<file path="src/rtl/pdm_sample_interp.sv">
`default_nettype none
// ============================================================================
//  Module      : pdm_sample_interp
//  Description : PCM sample FIFO feeding a PDM DAC. Releases one sample per
//                2^INTERP_SHIFT clocks and linearly ramps between samples.
//  Revision    : 1.0 - initial release
// ============================================================================
module pdm_sample_interp #(
    parameter int WIDTH        = 8,
    parameter int FIFO_DEPTH   = 16,
    parameter int INTERP_SHIFT = 8
) (
    input  logic                          clk,
    input  logic                          reset,
    input  logic [WIDTH-1:0]              in_data,
    input  logic                          in_valid,
    output logic                          in_ready,
    output logic [WIDTH-1:0]              sample_out,
    output logic                          tick,
    output logic                          underrun,
    output logic [$clog2(FIFO_DEPTH):0]   fifo_level
);

    localparam int                    c_AW         = $clog2(FIFO_DEPTH);
    localparam int                    c_ACC_W      = WIDTH + INTERP_SHIFT + 1;
    localparam logic [c_AW:0]         c_DEPTH      = (c_AW + 1)'(FIFO_DEPTH);
    localparam logic [INTERP_SHIFT-1:0] c_PHASE_LAST = '1;

    logic [WIDTH-1:0]          r_mem [FIFO_DEPTH];
    logic [c_AW-1:0]           r_wr_ptr;
    logic [c_AW-1:0]           r_rd_ptr;
    logic [c_AW:0]             r_count;
    logic [INTERP_SHIFT-1:0]   r_phase;
    logic [WIDTH-1:0]          r_target;
    logic signed [WIDTH:0]     r_delta;
    logic signed [c_ACC_W-1:0] r_acc;

    logic                      w_full;
    logic                      w_empty;
    logic                      w_push;
    logic                      w_pop;
    logic [WIDTH-1:0]          w_head;
    logic signed [WIDTH:0]     w_new_delta;
    logic signed [c_ACC_W-1:0] w_target_aligned;
    logic signed [c_ACC_W-1:0] w_delta_ext;

    assign w_full   = (r_count == c_DEPTH);
    assign w_empty  = (r_count == '0);
    assign w_push   = in_valid && !w_full;
    assign w_pop    = tick && !w_empty;
    assign w_head   = r_mem[r_rd_ptr];

    assign w_new_delta      = $signed({1'b0, w_head}) - $signed({1'b0, r_target});
    assign w_target_aligned = {1'b0, r_target, {INTERP_SHIFT{1'b0}}};
    assign w_delta_ext      = {{INTERP_SHIFT{r_delta[WIDTH]}}, r_delta};

    assign tick       = (r_phase == c_PHASE_LAST);
    assign underrun   = tick && w_empty;
    assign in_ready   = !w_full;
    assign fifo_level = r_count;
    assign sample_out = r_acc[WIDTH+INTERP_SHIFT-1:INTERP_SHIFT];

    always_ff @(posedge clk) begin
        if (w_push) begin
            r_mem[r_wr_ptr] <= in_data;
        end
    end

    always_ff @(posedge clk) begin
        if (reset) begin
            r_wr_ptr <= '0;
            r_rd_ptr <= '0;
            r_count  <= '0;
        end else begin
            if (w_push) begin
                r_wr_ptr <= r_wr_ptr + 1'b1;
            end
            if (w_pop) begin
                r_rd_ptr <= r_rd_ptr + 1'b1;
            end
            case ({w_push, w_pop})
                2'b10:   r_count <= r_count + 1'b1;
                2'b01:   r_count <= r_count - 1'b1;
                default: r_count <= r_count;
            endcase
        end
    end

    // Each tick re-seeds acc from the exact target so rounding never accumulates.
    always_ff @(posedge clk) begin
        if (reset) begin
            r_phase  <= '0;
            r_target <= '0;
            r_delta  <= '0;
            r_acc    <= '0;
        end else begin
            r_phase <= r_phase + 1'b1;
            if (tick) begin
                r_acc <= w_target_aligned;
                if (w_empty) begin
                    r_delta <= '0;
                end else begin
                    r_delta  <= w_new_delta;
                    r_target <= w_head;
                end
            end else begin
                r_acc <= r_acc + w_delta_ext;
            end
        end
    end

endmodule
`default_nettype wire

</file>
<file path="config.mk">
export PLATFORM = asap7
export DESIGN_NAME = pdm_sample_interp
export DESIGN_NICKNAME = d
export VERILOG_FILES = /design/src/rtl/pdm_sample_interp.sv
export SDC_FILE = /design/constraint.sdc
export NUM_CORES = 1
export LEC_CHECK = 0
export ABC_AREA = 1
export BUFFER_PORTS_ARGS = -buffer_cell BUFx4_ASAP7_75t_R
export CAP_MARGIN = 0
export CORE_MARGIN = 1
export CORE_UTILIZATION = 55
export CORNER = BC
export CTS_CLUSTER_DIAMETER = 5
export DETAILED_ROUTE_END_ITERATION = 10
export GPL_TIMING_DRIVEN = 0
export HOLD_SLACK_MARGIN = 10.0
export PLACE_DENSITY = 0.75
export SETUP_SLACK_MARGIN = 30.0
export SYNTH_ARGS = -nofsm -noshare
export SYNTH_HDL_FRONTEND = slang
export SYNTH_SLANG_ARGS = --single-unit
</file>
<file path="constraint.sdc">
# times in ps, capacitances in fF
create_clock -name clk -period 432 [get_ports clk]
set_input_delay 64.8 -clock clk [delete_from_list [all_inputs] [get_ports clk]]
set_output_delay 64.8 -clock clk [all_outputs]
set_load 10 [all_outputs]
</file>
==> results.cfg, run 1 <==
[flow_run]
drv_cap = 0

[clock_network]
cts_root_buffer = BUFx4
cts_buffers = 17
cts_setup_buffers = 0
clk_latency_ps = 69
clockBufferDepth = 2
ctsResizeCount = 0
clk_pin_slew_ps = 15
clkSinkCount = 186
ctsHoldBuffers = 0
cts_tree = built
cts_max_level = 4

[hold_path]
hold_class = in2reg

[finish]
syn2layout_area_growth_pct = 7.66
drive_gt1_share_pct = 32.2
diodes = 0
fin_nets = 1259
fillers = 1454

[worst_setup_path]
worstPathRequired_ps = 367
cp_slowest_stage_delay_ps = 48
slowest_stage = DFFHQNx1
worst_setup_path_start_kind = flop
crit_buf_inv = 2
path_class = reg2out
crit_path_end_kind = output pin
crit_family = simple AND/OR/NAND/NOR gates
arrival_ps = 278
cp_max_fo = 10
path_cells = NOR2x2, AND3x4, AND2x4, NAND2x2, NOR2x2, NAND2x2, INVx1, BUFx4

[global_route]
gr-usage-all-layers_pct = 11.7
grt_max_degree = 19
grt_pass1_wl_mm = 5.00
grt_overflow = 0
grt_pass1_vias = 9168

[die]
die_y_um = 18.7
core-area_sq_um = 274
ios = 27
rows = 61
dieWidth_um = 18.7
initial_utilization_pct = 56.0
die_area_sq_um = 350

[logic_synthesis]
synth_seq_area_share_pct = 35.3
ys_seq_elements = 186
yosys_warnings = 1
yosys.cell_count.top_type = DFFHQNx1
synth.cell_area_sq_um = 153
netlist_instances = 1200
synth.net_count = 1214
synth_top_cell_by_area = DFFHQNx1
synth_common_cells = DFFHQNx1 (186), NAND2x1 (180), OA21x2 (145)
ys_types = 42
synth_area_leaders = DFFHQNx1 (35%), NAND2x1 (10%), OA21x2 (9.6%)
synth_area_per_cell_sq_um = 0.128
ys.flop_type = DFFHQNx1
yosysTopAreaCellShare_pct = 35.3
synth-async-reset-ratio_pct = 0

[routing]
first_pass_iters = 4
vias = 10000
drt_wl_total_mm = 3.24
drt_iter0_drc = 140
drc_errors = 0
postRouteAntennaNets = 0
wl_per_cell_um = 2.34
routed_via_density = 7.25

[timing]
fmax_mhz = 2920
setup_viol = 0
hold_ws_ps = 17.5
worstMarginPinSlew_ps = 70.3
final.min_clock_period_ps = 343
maxSlewViolCount = 0
skew_ps = 8.09
fin_tns_setup_ps = 0
slew_headroom_pct = 78.0
period_share_pct = 79.4
rsz0062_at_grt = false
final-hold-violation-count = 0

[run_status]
status = complete, no violations

[place]
place_congestion = 0.604
dpl.hpwl_mm = 2.39
port_buffers = 26

[power]
p_leak_nw = 119
peakVddDrop_v = 0.00544
p_per_area_nw_per_um2 = 9150
worst register-to-register path, stage by stage (launching register included):
cell and delay [ps]:
DFFHQNx1 39, BUFx6f 20, INVx8 14, BUFx12f 16
BUFx12f 26, OA21x2 18, OAI21x1 9, NAND2x1 22
AND2x2 20, INVx1 11, FAx1 39, NOR3x1 22
OAI21x1 19, OAI21x1 11, OAI21x1 10
registers in the layout, indices dropped and copies added, names as in the netlist, named ones only:
register / count
r_acc: 16
r_delta: 9
r_target: 8
r_wr_ptr: 4
fifo_level: 5
r_mem: 128
r_phase: 8
r_rd_ptr: 4
layout by cell type, fill, tap and decap left out, drive strengths merged, types with 5 or more instances in the layout:
cell type  instances
OA21             145
DFFHQN           186
AOI21            101
AND2              37
XNOR2              8
OR2                5
AO21              83
NAND2            209
NOR2              91
XOR2              21
BUF              115
NAND3              8
OAI21             68
AND3              29
INV              128
logic make-up after synthesis:
| logic type | count (synthesis) | share of synthesized area [%] |
|---|---|---|
| AO/OA/AOI/OAI | 406 | 28.0 |
| AND/OR/NAND/NOR | 387 | 24.6 |
| buffers and inverters | 187 | 8.41 |
| flip-flops | 186 | 35.3 |
| XOR/XNOR | 29 | 3.04 |
| adder cells (fa/ha/maj) | 5 | 0.570 |
worst paths after layout:
kind	from	end	slack (ps)	cells past startpoint
setup / recovery	r_phase[0]	tick	89	8
hold / removal	in_data[2]	r_mem[15][2]	17	2
setup reg to reg	flop	r_delta[6]	126	14
hold reg to reg	r_target[2]	r_target[2]	37	1
power by group:
group	switching (W)	internal, W	total [W]
Sequential	0.0000299	0.000711	0.000741
Combinational	0.000117	0.000101	0.000218
Clock	0.000294	0.000259	0.000553
metrics by stage:
stage	util (%)	total power, W	instance area, sq um	worst slack [ps]	instances
3_3_place_gp	58.3	0.000980	160	133	1348
2_1_floorplan	-	0.000955	153	155	1200
4_1_cts	60.3	0.00151	165	89.2	1380
6_report	60.3	0.00151	165	89.0	1380
5_1_grt	60.3	0.00154	165	77.2	1380
3_5_place_dp	58.3	0.000982	160	133	1348
area by class of cell:
type / count / area (sq um) / share of cell area [%]
sequential: 186 / 54.2 / 32.8
multi-input combinational: 827 / 86.4 / 52.3
buffer: 70 / 7.51 / 4.54
inverter: 117 / 5.39 / 3.26
clock buffer: 19 / 3.60 / 2.18
timing repair buffer: 26 / 2.65 / 1.61
clock inverter: 13 / 1.94 / 1.17
tap: 122 / 3.56 / 2.15
metal layers:
layer  up-vias  GRT usage [%]  share of wire (%)  wire length, um
M3         489           24.5                 50             1630
M6           0              0                  0                0
M1        3972              -                  -                -
M7           -              0                  0                0
M5           0           1.77               0.96               31
M2        5504           27.9                 39             1250
M4          37           2.42                 10              322
No activity file was read; power rests on OpenSTA's default activity.
==> run 2: changes to the inputs <==
--- a/config.mk
+++ b/config.mk
@@ -15,7 +15,7 @@
 export DETAILED_ROUTE_END_ITERATION = 10
 export GPL_TIMING_DRIVEN = 0
 export HOLD_SLACK_MARGIN = 10.0
-export PLACE_DENSITY = 0.75
+export PLACE_DENSITY = 0.78
 export SETUP_SLACK_MARGIN = 30.0
 export SYNTH_ARGS = -nofsm -noshare
 export SYNTH_HDL_FRONTEND = slang
==> constraint.sdc (replaced) <==
# times in ps, capacitances in fF
create_clock -name clk -period 300 [get_ports clk]
set_input_delay 45 -clock clk [delete_from_list [all_inputs] [get_ports clk]]
set_output_delay 45 -clock clk [all_outputs]
set_load 10 [all_outputs]
==> run 2 against run 1 <==
  * Final area up 2.9%
  * Sequential share of layout area down 0.94 points
  * Sequential power rose by 44%
  * Clock skew up 2.2 ps
==> results.cfg, run 2 (synthesized netlist as in run 1, its figures left out) <==
[global_route]
grt_overflow = 0
grt_max_degree = 18
grt_pass1_vias = 9189
grt_pass1_wl_mm = 5.08
gr-usage-all-layers_pct = 11.8

[routing]
postRouteAntennaNets = 0
routed-wl-m4_um = 360
wl_per_cell_um = 2.38
drc_errors = 0
routed_via_density = 7.43
drt_wl_total_mm = 3.37
wl_m2_mm = 1.21
vias = 10500
routed.top_layer = M5
first_pass_iters = 4
drt_iter0_drc = 135
wl_m3_mm = 1.76

[hold_path]
worstHoldStart = in_data[6]
holdPathEnd = r_mem[4][6]
hold_depth = 3
hold_class = in2reg

[run_status]
status = complete, no violations

[die]
die_area_sq_um = 350
ios = 27
die_y_um = 18.7
dieWidth_um = 18.7
rows = 61
core-area_sq_um = 274
initial_utilization_pct = 56.0

[timing]
maxSlewViolCount = 0
worstMarginPinSlew_ps = 69.5
skew_ps = 10.2
rsz0062_at_grt = true
final-hold-violation-count = 0
setup_viol = 0
slew_headroom_pct = 78.3
final.min_clock_period_ps = 274
period_share_pct = 91.5
fmax_mhz = 3640

[worst_setup_path]
path_class = reg2reg
cp_slowest_stage_delay_ps = 39
path_cells = BUFx6f, INVx8, BUFx12f, BUFx6f, NAND2x1, AO21x1, NAND2x1, NAND2x2, NAND3x1, NAND2x2, INVx1, NAND2x1, AND2x2, OAI21x1, NAND2x1, OAI21x1
cp_max_fo = 8
crit_path_end_kind = flop
r2r-end = r_delta[7]
reg2regPathDepth = 16
crit_top_cell = NAND2x1
worstPathRequired_ps = 355
worst_setup_path_start_kind = flop
arrival_ps = 330
reg2reg_slack_ps = 26
slowest_stage = DFFHQNx1

[power]
total_power_w = 0.00233
p_leak_nw = 124
peakVddDrop_v = 0.00679
p_switching_w = 0.000619
clockPowerShare_pct = 40.2
p_int_w = 0.00171
switching_share_pct = 26.6
p_per_area_nw_per_um2 = 13700
seq_power_share_pct = 45.8
combPwrFrac_pct = 14.0

[clock_network]
clockBufferDepth = 2
clk_latency_ps = 70
clk_pin_slew_ps = 16
cts_max_level = 4
clkSinkCount = 186
cts_buffers = 17
cts_tree = built
cts_root_buffer = BUFx4

[finish]
final_common_cell = DFFHQNx1
top_regs = r_mem: 128 flops, r_acc: 16 flops, r_delta: 9 flops
largest-register = r_mem
fin_util_pct = 62.1
diodes = 0
syn2layout_area_growth_pct = 10.8
final_cell_mix = DFFHQNx1 (186), NAND2x1 (180), OA21x2 (145)
largest_reg_flops = 128
drive_gt1_share_pct = 34.4
fin_nets = 1294

[place]
port_buffers = 26
dpl.hpwl_mm = 2.43
place_congestion = 0.606

[flow_run]
drv_cap = 0
-- run 2: cell types whose count changed in the layout (fill, tap and decap cells not counted), moves of 2 or more --
cell | previous run | this run
BUFx2 | 33 | 43
BUFx24 | 0 | 4
BUFx3 | 14 | 36
BUFx4f | 6 | 4
BUFx6f | 11 | 18
INVx1 | 106 | 102
INVx2 | 8 | 11
INVx3 | 4 | 2
INVx8 | 4 | 2
-- run 2: worst max-delay path, delay by kind of cell, from the launching register on --
family | cells | cell delay, ps
and+or+nand+nor | 8 | 103
DFF | 1 | 39
buffers and inverters | 5 | 73
AOI/OAI and AO/OA | 3 | 34
-- run 2: area by class of cell --
type,count,area [sq um]
sequential,186,54.2
inverter,117,5.48
clock buffer,24,5.38
clock inverter,8,1.60
fill,1431,104
tap,122,3.56
timing repair buffer,61,5.88
multi-input combinational,827,86.4
buffer,70,7.60
-- run 2: how the worst max path moves through the flow --
stage               slack (ps)       endpoint  depth (start not counted)        from
finish                      26     r_delta[7]                         16        flop
global route                17     r_delta[7]                         16        flop
CTS                         30       underrun                          7  r_phase[1]
detailed placement          -2     r_delta[6]                         14        flop
global placement            -2     r_delta[6]                         14        flop
floorplan                   29  fifo_level[2]                         13  r_phase[0]
-- run 2: layer usage --
layer,global-route usage (%),up-vias
M4,2.51,46
M1,-,4043
M3,25.5,570
M6,0,0
M2,27.3,5848
M5,1.93,0
M7,0,-
-- run 2: what timing repair did --
action,in CTS,in global routing
cloned,0,1
endpoints found under the setup margin,9,11
hold buffers,7,1
setup buffers,16,10
gates resized for setup,10,2
pin swaps,12,12
endpoints found under the hold margin,25,1
-- run 2: power groups by stage --
stage | combinational (W) | clock (W) | sequential [W]
after detailed placement | 0.000316 | 0 | 0.00110
after floorplan | 0.000278 | 0 | 0.00110
after global placement | 0.000313 | 0 | 0.00110
after CTS | 0.000323 | 0.000935 | 0.00107
final | 0.000325 | 0.000937 | 0.00107
after global routing | 0.000338 | 0.000962 | 0.00107
-- run 2: stage by stage --
stage                     instances  instance area (sq um)  setup TNS (ps)  hold WS [ps]  worst slack [ps]
after detailed placement       1348                    160           -2.41          36.5             -2.19
after global routing           1415                    170               0          11.2              17.3
final                          1415                    170               0          10.9              25.6
after floorplan                1200                    154               0          35.1              29.3
after global placement         1348                    160           -2.04          36.2             -2.03
after CTS                      1403                    169               0          12.6              30.2
